File: config.mk
export PLATFORM = ihp-sg13g2
export DESIGN_NAME = mat_vect_mult_stream_flat
export DESIGN_NICKNAME = d
export VERILOG_FILES = /design/src/rtl/mat_vect_mult_stream_if.sv /design/src/rtl/mat_vect_mult_stream.sv /design/src/flat_wrapper.sv
export SDC_FILE = /design/constraint.sdc
export NUM_CORES = 1
export LEC_CHECK = 0
export BUFFER_PORTS_ARGS = -buffer_cell sg13g2_buf_2
export CAP_MARGIN = 20
export CORE_MARGIN = 20
export CORE_UTILIZATION = 48
export CTS_BUF_LIST = sg13g2_buf_8 sg13g2_buf_16
export DETAILED_ROUTE_END_ITERATION = 12
export PLACE_DENSITY_LB_ADDON = 0.1
export RECOVER_POWER = 50
export SYNTH_ARGS = -nofsm -noshare
export SYNTH_HDL_FRONTEND = slang
export SYNTH_SLANG_ARGS = --single-unit
File: constraint.sdc
create_clock -name clk -period 4.8 [get_ports clk]
set_input_delay 1.2 -clock clk [delete_from_list [all_inputs] [get_ports clk]]
set_output_delay 1.2 -clock clk [all_outputs]
set_load 0.01 [all_outputs]
File: src/rtl/mat_vect_mult_stream_if.sv
// mat_vect_mult_stream_if: column-in / row-out streaming bus of the matrix-vector multiplier
interface mat_vect_mult_stream_if #(
    parameter int M   = 3,
    parameter int N   = 3,
    parameter int DW  = 8,
    parameter int RW  = 2 * DW + $clog2(N),
    parameter int RIW = (M > 1) ? $clog2(M) : 1
);
    logic           in_valid;
    logic           in_ready;
    logic [DW-1:0]  a_col [0:M-1];
    logic [DW-1:0]  b_elem;
    logic           out_valid;
    logic           out_ready;
    logic [RW-1:0]  result;
    logic [RIW-1:0] result_row;
    logic           out_last;

    modport master (
        output in_valid, a_col, b_elem, out_ready,
        input  in_ready, out_valid, result, result_row, out_last
    );

    modport slave (
        input  in_valid, a_col, b_elem, out_ready,
        output in_ready, out_valid, result, result_row, out_last
    );
endinterface

File: src/rtl/mat_vect_mult_stream.sv
// mat_vect_mult_stream: y = A*b, one column of A per input beat, one row of y per output beat, double buffered
module mat_vect_mult_stream #(
    parameter int M      = 3,
    parameter int N      = 3,
    parameter int DW     = 8,
    parameter bit SIGNED = 1'b0
) (
    input logic clk,
    input logic rst,
    input logic clr,
    mat_vect_mult_stream_if.slave io
);
    localparam int RW  = 2 * DW + $clog2(N);
    localparam int RIW = (M > 1) ? $clog2(M) : 1;
    localparam int KW  = (N > 1) ? $clog2(N) : 1;
    localparam logic [KW-1:0]  K_LAST = KW'(N - 1);
    localparam logic [RIW-1:0] R_LAST = RIW'(M - 1);

    logic [RW-1:0]  acc_q [M];
    logic [RW-1:0]  acc_d [M];
    logic [RW-1:0]  bank_q [M];
    logic [RW-1:0]  bank_d [M];
    logic [RW-1:0]  sum [M];
    logic [KW-1:0]  k_q, k_d;
    logic [RIW-1:0] r_q, r_d;
    logic           acc_full_q, acc_full_d;
    logic           bank_valid_q, bank_valid_d;
    logic           in_fire, out_fire, last_out, bank_free;

    // Operands widened to the full result width; the product modulo 2^RW is then exact because it always fits
    function automatic logic [RW-1:0] ext(input logic [DW-1:0] v);
        return SIGNED ? {{(RW - DW){v[DW-1]}}, v} : {{(RW - DW){1'b0}}, v};
    endfunction

    assign io.in_ready   = !acc_full_q && !clr;
    assign in_fire       = io.in_valid && io.in_ready;
    assign out_fire      = bank_valid_q && io.out_ready;
    assign last_out      = out_fire && (r_q == R_LAST);
    assign bank_free     = !bank_valid_q || last_out;
    assign io.out_valid  = bank_valid_q;
    assign io.result     = bank_q[r_q];
    assign io.result_row = r_q;
    assign io.out_last   = bank_valid_q && (r_q == R_LAST);

    // Accumulator plus this beat's column products
    always_comb begin
        for (int i = 0; i < M; i++) sum[i] = acc_q[i] + ext(io.a_col[i]) * ext(io.b_elem);
    end

    // Next state: output row walk, then clr / held-sum drain / beat accumulation in priority order
    always_comb begin
        acc_d        = acc_q;
        k_d          = k_q;
        acc_full_d   = acc_full_q;
        bank_d       = bank_q;
        bank_valid_d = bank_valid_q;
        r_d          = r_q;
        if (out_fire) begin
            r_d          = last_out ? '0 : r_q + 1'b1;
            bank_valid_d = !last_out;
        end
        if (clr) begin
            acc_d      = '{default: '0};
            k_d        = '0;
            acc_full_d = 1'b0;
        end else if (acc_full_q) begin
            if (bank_free) begin
                bank_d       = acc_q;
                bank_valid_d = 1'b1;
                acc_d        = '{default: '0};
                acc_full_d   = 1'b0;
            end
        end else if (in_fire) begin
            k_d   = (k_q == K_LAST) ? '0 : k_q + 1'b1;
            acc_d = sum;
            if (k_q == K_LAST) begin
                if (bank_free) begin
                    bank_d       = sum;
                    bank_valid_d = 1'b1;
                    acc_d        = '{default: '0};
                end else begin
                    acc_full_d = 1'b1;
                end
            end
        end
    end

    // State registers, cleared asynchronously
    always_ff @(posedge clk or negedge rst) begin
        if (!rst) begin
            acc_q        <= '{default: '0};
            bank_q       <= '{default: '0};
            k_q          <= '0;
            r_q          <= '0;
            acc_full_q   <= 1'b0;
            bank_valid_q <= 1'b0;
        end else begin
            acc_q        <= acc_d;
            bank_q       <= bank_d;
            k_q          <= k_d;
            r_q          <= r_d;
            acc_full_q   <= acc_full_d;
            bank_valid_q <= bank_valid_d;
        end
    end
endmodule

File: src/flat_wrapper.sv
// flat-port wrapper written by rule: the top's interface ports become plain ports
module mat_vect_mult_stream_flat 
#(
    parameter int M      = 3,
    parameter int N      = 3,
    parameter int DW     = 8,
    parameter bit SIGNED = 1'b0
)
  (clk, rst, clr, io_in_valid, io_a_col, io_b_elem, io_out_ready, io_in_ready, io_out_valid, io_result, io_result_row, io_out_last);
  mat_vect_mult_stream_if #(.M(M), .N(N), .DW(DW)) io_i ();
  input logic clk;
  input logic rst;
  input logic clr;
  input wire logic [$bits(io_i.in_valid)-1:0] io_in_valid;
  input wire logic [$bits(io_i.a_col)-1:0] io_a_col;
  input wire logic [$bits(io_i.b_elem)-1:0] io_b_elem;
  input wire logic [$bits(io_i.out_ready)-1:0] io_out_ready;
  output wire logic [$bits(io_i.in_ready)-1:0] io_in_ready;
  output wire logic [$bits(io_i.out_valid)-1:0] io_out_valid;
  output wire logic [$bits(io_i.result)-1:0] io_result;
  output wire logic [$bits(io_i.result_row)-1:0] io_result_row;
  output wire logic [$bits(io_i.out_last)-1:0] io_out_last;
  assign io_i.in_valid = io_in_valid;
  assign io_i.a_col = {>>{io_a_col}};
  assign io_i.b_elem = io_b_elem;
  assign io_i.out_ready = io_out_ready;
  assign io_in_ready = io_i.in_ready;
  assign io_out_valid = io_i.out_valid;
  assign io_result = io_i.result;
  assign io_result_row = io_i.result_row;
  assign io_out_last = io_i.out_last;
  mat_vect_mult_stream #(.M(M), .N(N), .DW(DW), .SIGNED(SIGNED)) u_core (.clk(clk), .rst(rst), .clr(clr), .io(io_i));
endmodule
==> results of run 1 <==
metal layers:
| metal | up-vias | part of all wire, % | track usage (%) |
|---|---|---|---|
| Metal1 | 8672 | - | - |
| Metal2 | 7699 | 50 | 23.22 |
| Metal3 | 289 | 47 | 17.12 |
| Metal4 | 5 | 2.7 | 0.1075 |
| Metal5 | - | 0.043 | 0 |
state kept, by name, summed over array words and instances (netlist names):
register	cells
u_core.acc_q	54
u_core.bank_q	54
u_core.io.result_row	2
u_core.k_q	2
u_core.acc_full_q	1
u_core.io.out_valid	1
worst paths after layout:
check | startpoint | endpoint | slack [ns]
worst max-delay path | io_b_elem[0] | u_core.bank_q[52] | 0.37
worst min-delay path | u_core.bank_q[46] | u_core.bank_q[46] | 0.28
worst max register to register | u_core.acc_q[41] | u_core.bank_q[52] | 1.25
worst min register to register | u_core.bank_q[46] | u_core.bank_q[46] | 0.28
max in group asynchronous | rst | u_core.bank_q[4] | 2.59
min in group asynchronous | rst | u_core.bank_q[12] | 1.16
cells in the final DEF, fill, tap and decap left out, types with 2 or more instances in the layout:
cell type  count
nand2_1      405
o21ai_1      289
xnor2_1      284
buf_1        209
a21oi_1      198
nor2_1       187
dfrbpq_1     114
inv_1        108
xor2_1        95
a22oi_1       77
nand3_1       70
and2_1        69
buf_2         68
nor2b_1       54
nand2b_1      54
a21o_1        51
nor3_1        41
or2_1         40
nand4_1       38
buf_8         34
a221oi_1      32
mux2_1        20
buf_16        16
and3_1        13
nand3b_1      12
nor4_1        12
or3_1          8
nand2_2        6
and4_1         5
or4_1          4
nor3_2         3
inv_2          2
nor4_2         2
kinds of logic after synthesis:
group | count (synthesis) | synth area share, %
muxes | 20 | 1.218
DFF | 114 | 18.75
buffers and inverters | 384 | 11.42
xor gates and xnor gates | 379 | 18.47
AOI/OAI and AO/OA | 649 | 21.47
and+or+nand+nor | 1024 | 28.67
power breakdown:
group / total, mW / internal (mW) / switching (mW)
logic: 3.81 / 1.51 / 2.30
clock network: 1.42 / 0.995 / 0.418
registers: 1.86 / 1.68 / 0.174
through the flow:
step                util [%]  std cells  hold slack (ns)  power (mW)  instance area [um2]
finish                 50.17       2623           0.2802       7.085                30650
CTS                    50.19       2623           0.2829       7.096                30660
detailed placement     47.60       2560           0.2768       5.672                29080
global placement       47.60       2560           0.2729       5.599                29080
floorplan                  -       2570           0.2604       4.876                29790
global route           50.17       2623           0.2923       7.625                30650
critical path, stage by stage:
cell      delay, ns
buf_2          0.10
buf_2          0.15
buf_1          0.17
a21oi_1        0.10
o21ai_1        0.17
xnor2_1        0.14
xnor2_1        0.16
xor2_1         0.15
xnor2_1        0.20
xnor2_1        0.23
a22oi_1        0.10
a221oi_1       0.35
nand4_1        0.20
nand4_1        0.15
buf_1          0.13
nand2_1        0.14
nand3_1        0.09
a22oi_1        0.13
nand4_1        0.09
nand4_1        0.24
or4_1          0.24
nand3_1        0.04
area by class of cell:
| class | instances | area (um2) |
|---|---|---|
| Fill cell | 3764 | 30440 |
| Clock buffer | 49 | 1504 |
| Inverter | 96 | 526.2 |
| Clock inverter | 14 | 76.20 |
| Sequential cell | 114 | 5585 |
| Multi-Input combinational cell | 2072 | 20800 |
| Timing Repair Buffer | 278 | 2157 |
==> reports/results.txt, run 1 <==
Fin. Hold Viols -> 0
failing checks -> fanout limit
wl on Metal2 -> 32,380 um
first-pass GRT wire length -> 101,600 um
H-tree levels -> 5
max-fanout violation count -> 1
prevailing post-synth register cell -> dfrbpq_1
Final ANT Viol Nets -> 0
DR WL Metal3 -> 30,730 um
Metal4 WL -> 1739 um
Worst Setup End Kind -> flip-flop
fmax -> 0.2257 GHz
vias per cell -> 6.353
Post-CTS Hold Buffers -> 0
Die ar. -> 83,580 um2
CTS buffer count -> 49
worst-path fanout max -> 8
Die W -> 289.1 um
top cells by count, synth -> nand2_1 (405), o21ai_1 (289), xnor2_1 (284)
syn avg cell area -> 11.59 um2
Clock Latency Late Sink -> 0.37 ns
most frequent cell after synthesis -> nand2_1
synth warn -> 1
CTS tree -> done
CTS Buffer Depth -> 3
fin nets -> 2,648
flops & latches, synth -> 114
minimum clock period -> 4.432 ns
top post-synthesis cells by area -> dfrbpq_1 (19%), xnor2_1 (14%), nand2_1 (9.9%), o21ai_1 (8.8%), a21oi_1 (6.0%)
Antenna Cells -> 0
static leakage -> 2032 nW
Max-cap violations -> 0
die height -> 289.1 um
TAP cells -> 0
CP startpoint kind -> input port
Netlist cell types -> 37
gr usage total -> 9.970%
syn nets -> 2,607
routed len/inst -> 24.73 um
pre-CTS setup slack -> 0.04885 ns
share of layout cells above drive strength 1 -> 5.109%
PwrDens -> 231.2 nW/um2
Reg2Reg Depth -> 19
worst setup margin -> 0.3684 ns
Sink Count -> 114
DRC viols -> 0
1st-iter DRT viols -> 749
synth-to-layout area growth -> 2.893%
Slew @ Worst Pin -> 0.7256 ns
Core Region -> 61,090 um2
initial antenna violation count -> 0
Critical Path RT -> 5.05 ns
top cell type's share of synthesized area -> 18.75%
CP Data Arrival Time -> 4.68 ns
Synth area leader -> dfrbpq_1
Final HPWL DP -> 53,480 um
peak supply drop -> 5.894 mV
FP Rows -> 65
CP Class -> input port to flip-flop
GRT overflow -> 0
clk slew on worst S/H paths -> 0.02 ns
Starting Density -> 48.76%
post-synthesis sequential area ratio -> 18.75%
postcts setup bufs -> 0
WHS Path Cells -> 2
Root Buffer -> buf_8
RSZ-0062 raised after global routing -> false
gpl congestion -> 0.5236
Final period util -> 92.32%
clk_skew -> 0.01357 ns
Cell Area, Synth -> 29,790 um2
TNS Setup -> 0 ns
Setup Viol. Count Final -> 0
Hold Crit Class -> flip-flop to flip-flop
Boundary Pins -> 60
fin. max-slew vios -> 0
Total Routed Length -> 64,880 um
DR vias -> 16.67k
I/O Buffers -> 59
post_cts resized -> 0
Slew headroom -> 71.06%
Gate Count Post-Synth -> 2,570
first-pass detailed-route iteration total -> 4
pin count of the biggest net entering global routing -> 17
status -> complete, but fails checks
vias in the first global route -> 16.15k
No activity file was read; power rests on OpenSTA's default activity.
==> run 2, diff against run 1 <==
Settings changed: ABC_CLOCK_PERIOD_IN_PS set to 4400.
Clock period 4.8 ns to 4.4 ns, I/O delays scaled along.
==> reports/results.txt, run 2 (same netlist as run 1, synthesis figures left out) <==
RSZ-0062 raised after global routing -> false
critical path's slowest cell -> nand4_1
placed instance area -> 29,680 um2 (+2.1%)
GRT overflow -> 0 (unchanged)
Boundary Pins -> 60 (unchanged)
vias in the first global route -> 16.75k (+3.7%)
Metal4 WL -> 2407 um (+38%)
Max-cap violations -> 0 (unchanged)
TNS Setup -> 0 ns (unchanged)
WHS Path Cells -> 2 (unchanged)
clk slew on worst S/H paths -> 0.02 ns (about the same)
CP max stage delay -> 0.22 ns (-0.13 ns)
Slew headroom -> 72.68% (+1.6 points)
DRC viols -> 0 (unchanged)
Die W -> 289.1 um (unchanged)
DR WL Metal3 -> 30,920 um (+0.62%)
WHS Endpoint -> u_core.bank_q[21]
top flop regs -> u_core.acc_q: 54 flops, u_core.bank_q: 54 flops
gpl congestion -> 0.5263 (+0.52%)
PwrDens -> 250.1 nW/um2 (+8.2%)
CP startpoint kind -> input port
die height -> 289.1 um (unchanged)
Finished Core Util -> 51.15% (+0.98 points)
max-fanout violation count -> 1 (unchanged)
TAP cells -> 0 (unchanged)
CTS Buffer Depth -> 3 (unchanged)
1st-iter DRT viols -> 787 (+5.1%)
synth-to-layout area growth -> 4.903%
largest delay contributor family on the critical path -> compound AO/OA/AOI/OAI gates
Core Region -> 61,090 um2 (unchanged)
clk_skew -> 0.02892 ns (+0.01535 ns)
Starting Density -> 48.76% (unchanged)
Hold Crit Class -> flip-flop to flip-flop
Clock Latency Late Sink -> 0.38 ns (about the same)
worst-path fanout max -> 8 (unchanged)
Critical Path RT -> 4.65 ns (-0.40 ns)
Total Routed Length -> 65,260 um (+0.59%)
wl on Metal2 -> 31,930 um (-1.4%)
fin nets -> 2,721 (+2.8%)
gr usage total -> 10.09% (+0.12 points)
DR vias -> 16.90k (+1.4%)
failing checks -> fanout limit
postcts setup bufs -> 0 (unchanged)
worst setup margin -> 0.2798 ns (-0.08863 ns)
initial antenna violation count -> 0 (unchanged)
Root Buffer -> buf_8
fmax -> 0.2427 GHz
CP Data Arrival Time -> 4.37 ns (-0.31 ns)
first-pass GRT wire length -> 103,200 um (+1.5%)
CTS buffer count -> 49 (unchanged)
peak supply drop -> 5.137 mV (-13%)
minimum clock period -> 4.120 ns
Final ANT Viol Nets -> 0 (unchanged)
share of layout cells above drive strength 1 -> 5.378% (+0.27 points)
first-pass detailed-route iteration total -> 4 (unchanged)
post_cts resized -> 0 (unchanged)
CP Buf/Inv Count -> 4 (unchanged)
pin count of the biggest net entering global routing -> 17 (unchanged)
vias per cell -> 6.269 (-1.3%)
CP Class -> input port to flip-flop
FP Rows -> 65 (unchanged)
I/O Buffers -> 59 (unchanged)
RR Startpoint -> u_core.acc_q[1]
R2R Setup Slk -> 1.03 ns (-0.22 ns)
fin. max-slew vios -> 0 (unchanged)
Final period util -> 93.64%
commonest non-fill, non-tap cell in the layout -> nand2_1
Worst Setup End Kind -> flip-flop
Fin. Hold Viols -> 0 (unchanged)
Sink Count -> 114 (unchanged)
r2r endpoint -> u_core.bank_q[15]
static leakage -> 1989 nW (-2.1%)
Post-CTS Hold Buffers -> 0 (unchanged)
worst hold start -> u_core.bank_q[21]
crit-path cells -> buf_2 -> buf_1 -> buf_8 -> buf_1 -> nand2_1 -> xnor2_1 -> xnor2_1 -> and2_1 -> nand4_1 -> o21ai_1 -> a221oi_1 -> a21o_1 -> a22oi_1 -> a221oi_1 -> nor4_2 -> o21ai_1 -> a221oi_1 -> nor3_2 -> a21oi_1 -> nand2_1 -> xnor2_1 -> o21ai_1
Reg2Reg Depth -> 21 (+2)
routed len/inst -> 24.21 um (-2.1%)
Antenna Cells -> 0 (unchanged)
Final HPWL DP -> 53,900 um (+0.79%)
Setup Viol. Count Final -> 0 (unchanged)
H-tree levels -> 5 (unchanged)
Slew @ Worst Pin -> 0.6849 ns (-0.04069 ns)
status -> complete, but fails checks
pre-CTS setup slack -> -0.1071 ns (-0.1560 ns)
Die ar. -> 83,580 um2 (unchanged)
most frequent cells in the layout -> nand2_1 (405), o21ai_1 (289), xnor2_1 (284)
CTS tree -> done
post-route cell area -> 31,250 um2 (+2.0%)
-- run 2: cell type report --
cell class,instances,area (um2)
Clock buffer,49,1504
Clock inverter,14,76.20
Fill cell,3797,29840
Inverter,96,526.2
Multi-Input combinational cell,2072,20800
Sequential cell,114,5585
Timing Repair Buffer,351,2756
-- run 2: worst max-delay path by stage --
stage	start	end	cells past startpoint
after floorplan	io_a_col[2]	u_core.acc_q[17]	23
after global placement	io_b_elem[0]	u_core.acc_q[34]	21
after detailed placement	io_b_elem[0]	u_core.acc_q[34]	22
after CTS	io_b_elem[0]	u_core.acc_q[34]	22
after global routing	io_b_elem[0]	u_core.acc_q[34]	22
final	io_b_elem[0]	u_core.acc_q[34]	22
-- run 2: tightest hold or removal path, delay by kind of cell, from the launching register on --
| kind | cells | cell delay, ns |
|---|---|---|
| AND/OR/NAND/NOR | 1 | 0.04 |
| AO/OA/AOI/OAI | 1 | 0.04 |
| flip-flops | 1 | 0.17 |
-- run 2: layer usage --
metal | vias up | share of wire, % | track usage, %
Metal1 | 8811 | - | -
Metal2 | 7724 | 49 | 23.28
Metal3 | 365 | 47 | 17.38
Metal4 | 0 | 3.7 | 0.2507
Metal5 | - | 0 | 0
-- run 2: stage by stage --
step / std cells / hold slack (ns) / power, mW
global placement: 2633 / 0.2694 / 6.164
finish: 2696 / 0.2800 / 7.815
floorplan: 2570 / 0.2604 / 5.319
CTS: 2696 / 0.2825 / 7.811
detailed placement: 2633 / 0.2760 / 6.248
global route: 2696 / 0.2949 / 8.389
-- run 2: power by group --
group          internal, mW  total, mW  switching, mW
Combinational          1.72       4.24           2.52
Sequential             1.84       2.02          0.188
Clock                  1.09       1.55          0.458
Total                  4.65       7.81           3.17
==> run 3, diff against run 2 <==
Settings changed: ABC_CLOCK_PERIOD_IN_PS 4400 to 3300, CELL_PAD_IN_SITES_DETAIL_PLACEMENT set to 0, CELL_PAD_IN_SITES_GLOBAL_PLACEMENT set to 2, CORE_ASPECT_RATIO set to 1.5, CORE_UTILIZATION 48 to 36.
Clock period 4.4 ns to 3.3 ns, I/O delays scaled along.
==> reports/results.txt, run 3 (same netlist as run 1, synthesis figures left out) <==
CP startpoint kind -> input port
GRT overflow -> 0 (unchanged)
top flop regs -> u_core.acc_q: 54 flops, u_core.bank_q: 54 flops
DR vias -> 19.46k (+15%)
PwrDens -> 330.9 nW/um2 (+32%)
first-pass detailed-route iteration total -> 5 (+1)
failing checks -> fanout limit, setup timing
Flop pwr share -> 20.3% (-5.6 points)
TNS Setup -> -5.180 ns (-5.180 ns)
Root Buffer -> buf_16
Starting Density -> 36.57% (-12 points)
fillers -> 5,158 (+36%)
I/O Buffers -> 59 (unchanged)
Post-CTS Hold Buffers -> 0 (unchanged)
CP Data Arrival Time -> 3.77 ns (-0.60 ns)
CTS Buffer Depth -> 3 (unchanged)
Clock Latency Late Sink -> 0.30 ns (-0.08 ns)
minimum clock period -> 3.609 ns
Core Region -> 81,460 um2 (+33%)
placed instance area -> 34,540 um2 (+16%)
first-pass GRT wire length -> 125,000 um (+21%)
CTS tree -> done
synth-to-layout area growth -> 35.99%
Hold Crit Class -> flip-flop to flip-flop
Metal4 WL -> 2686 um (+12%)
pin count of the biggest net entering global routing -> 17 (unchanged)
Slew @ Worst Pin -> 0.4809 ns (-0.2040 ns)
peak supply drop -> 12.63 mV (+150%)
gr usage total -> 9.684% (-0.40 points)
Final ANT Viol Nets -> 0 (unchanged)
RSZ-0062 raised after global routing -> true
worst-path fanout max -> 6 (-2)
TAP cells -> 0 (unchanged)
P_sw -> 5.127 mW (+62%)
logic gate share of total power -> 58.2% (+3.9 points)
1st-iter DRT viols -> 1,125 (+43%)
Clock Power Share -> 21.4% (+1.6 points)
crit-path cells -> buf_16 -> buf_16 -> nand2_2 -> xor2_1 -> xor2_1 -> mux2_2 -> mux2_1 -> nand4_1 -> xnor2_1 -> a22oi_1 -> a221oi_1 -> buf_2 -> nand4_1 -> nand4_1 -> buf_2 -> buf_1 -> buf_8 -> nand2_2 -> nand3_1 -> a22oi_1 -> nand4_1 -> nand4_1 -> or4_1 -> nand3_1
CP max stage delay -> 0.23 ns (about the same)
vias per cell -> 5.562 (-11%)
H-tree levels -> 5 (unchanged)
Final HPWL DP -> 64,810 um (+20%)
sw frac -> 38.25% (-2.3 points)
commonest non-fill, non-tap cell in the layout -> buf_1
DRC viols -> 0 (unchanged)
wl on Metal2 -> 44,870 um (+41%)
max-fanout violation count -> 1 (unchanged)
worst setup margin -> -0.3085 ns (-0.5883 ns)
Sink Count -> 114 (unchanged)
post-route cell area -> 40,510 um2 (+30%)
Antenna Cells -> 0 (unchanged)
Critical Path RT -> 3.46 ns (-1.19 ns)
initial antenna violation count -> 0 (unchanged)
Finished Core Util -> 49.73% (-1.4 points)
CP Buf/Inv Count -> 6 (+2)
critical path's slowest cell -> mux2_2
Die ar. -> 107,800 um2 (+29%)
Setup Viol. Count Final -> 31 (+31)
Final period util -> 109.3%
FP Rows -> 92 (+42%)
fin. max-slew vios -> 0 (unchanged)
DR WL Metal3 -> 32,090 um (+3.8%)
status -> complete, but fails checks
Final Power -> 13.40 mW (+71%)
clk_skew -> 0.01815 ns (-0.01078 ns)
vias in the first global route -> 19.05k (+14%)
CTS buffer count -> 49 (unchanged)
gpl congestion -> 0.5182 (-1.5%)
CP Class -> input port to flip-flop
share of layout cells above drive strength 1 -> 11.75% (+6.4 points)
die height -> 392.3 um (+36%)
Slew headroom -> 80.82% (+8.1 points)
Max-cap violations -> 0 (unchanged)
Fin. Hold Viols -> 0 (unchanged)
Die W -> 274.9 um (-4.9%)
static leakage -> 2787 nW (+40%)
crit-path most repeated cell -> nand4_1
clk slew on worst S/H paths -> 0.02 ns (about the same)
most frequent cells in the layout -> buf_1 (924), nand2_1 (359), o21ai_1 (289)
routed len/inst -> 22.77 um (-5.9%)
fmax -> 0.2771 GHz
Total Routed Length -> 79,650 um (+22%)
fin nets -> 3,523 (+29%)
Boundary Pins -> 60 (unchanged)
P_int -> 8.273 mW (+78%)
Worst Setup End Kind -> flip-flop
largest delay contributor family on the critical path -> simple AND/OR/NAND/NOR gates
run 3: layout make-up:
type	count	area (um2)	share of cell area, %
Clock buffer	49	2223	5.487
Clock inverter	14	76.20	0.1881
Inverter	96	526.2	1.299
Multi-Input combinational cell	2072	21370	52.77
Sequential cell	114	5585	13.79
Timing Repair Buffer	1153	10720	26.47
run 3: timing repair:
item                       4_1_cts  5_1_grt
pin swaps                      172      111
resized for setup              220       63
setup endpoints to repair       47       56
setup buffers                  181       55
run 3: worst reg2reg max path, stage delays in order (launching register included):
cell and delay, ns:
dfrbpq_1 0.25, a21oi_1 0.07, o21ai_1 0.20, buf_2 0.15
nand2_1 0.06, mux2_1 0.15, nand3b_1 0.06, nand4_1 0.16
xnor2_1 0.21, a22oi_1 0.10, a221oi_1 0.19, buf_2 0.14
nand4_1 0.11, nand4_1 0.07, buf_2 0.09, buf_1 0.09
buf_8 0.08, nand2_2 0.07, nand3_1 0.07, a22oi_1 0.10
nand4_1 0.08, nand4_1 0.23, or4_1 0.22, nand3_1 0.04
run 3: per-stage QoR:
step | hold slack (ns) | std cells | worst slack [ns]
floorplan | 0.2604 | 2570 | -0.3342
finish | 0.2791 | 3498 | -0.3085
CTS | 0.2807 | 3475 | -0.2304
global placement | 0.2696 | 3235 | -0.7617
global route | 0.2992 | 3498 | -0.5388
detailed placement | 0.2755 | 3235 | -0.8332
run 3: worst paths after layout:
kind	from	to	slack (ns)	depth (start not counted)
max in group asynchronous	rst	u_core.acc_q[6]	1.66	4
min	u_core.bank_q[46]	u_core.bank_q[46]	0.28	2
min reg2reg	u_core.bank_q[46]	u_core.bank_q[46]	0.28	2
min in group asynchronous	rst	u_core.acc_full_q	0.88	1
max	io_a_col[18]	u_core.bank_q[52]	-0.31	24
max reg2reg	u_core.acc_q[41]	u_core.bank_q[52]	0.17	23
run 3: power by group through the flow:
stage	registers [mW]	logic, mW	clock network (mW)
after CTS	2.73	7.44	2.88
final	2.73	7.80	2.87
after detailed placement	2.74	6.89	0
after global placement	2.73	6.75	0
after global routing	2.77	8.70	2.97
after floorplan	2.53	4.59	0
run 3: routing by layer:
metal,part of all wire [%],GRT usage [%]
Metal2,56,25.59
Metal3,40,14.08
Metal4,3.4,0.3103
Metal5,0,0
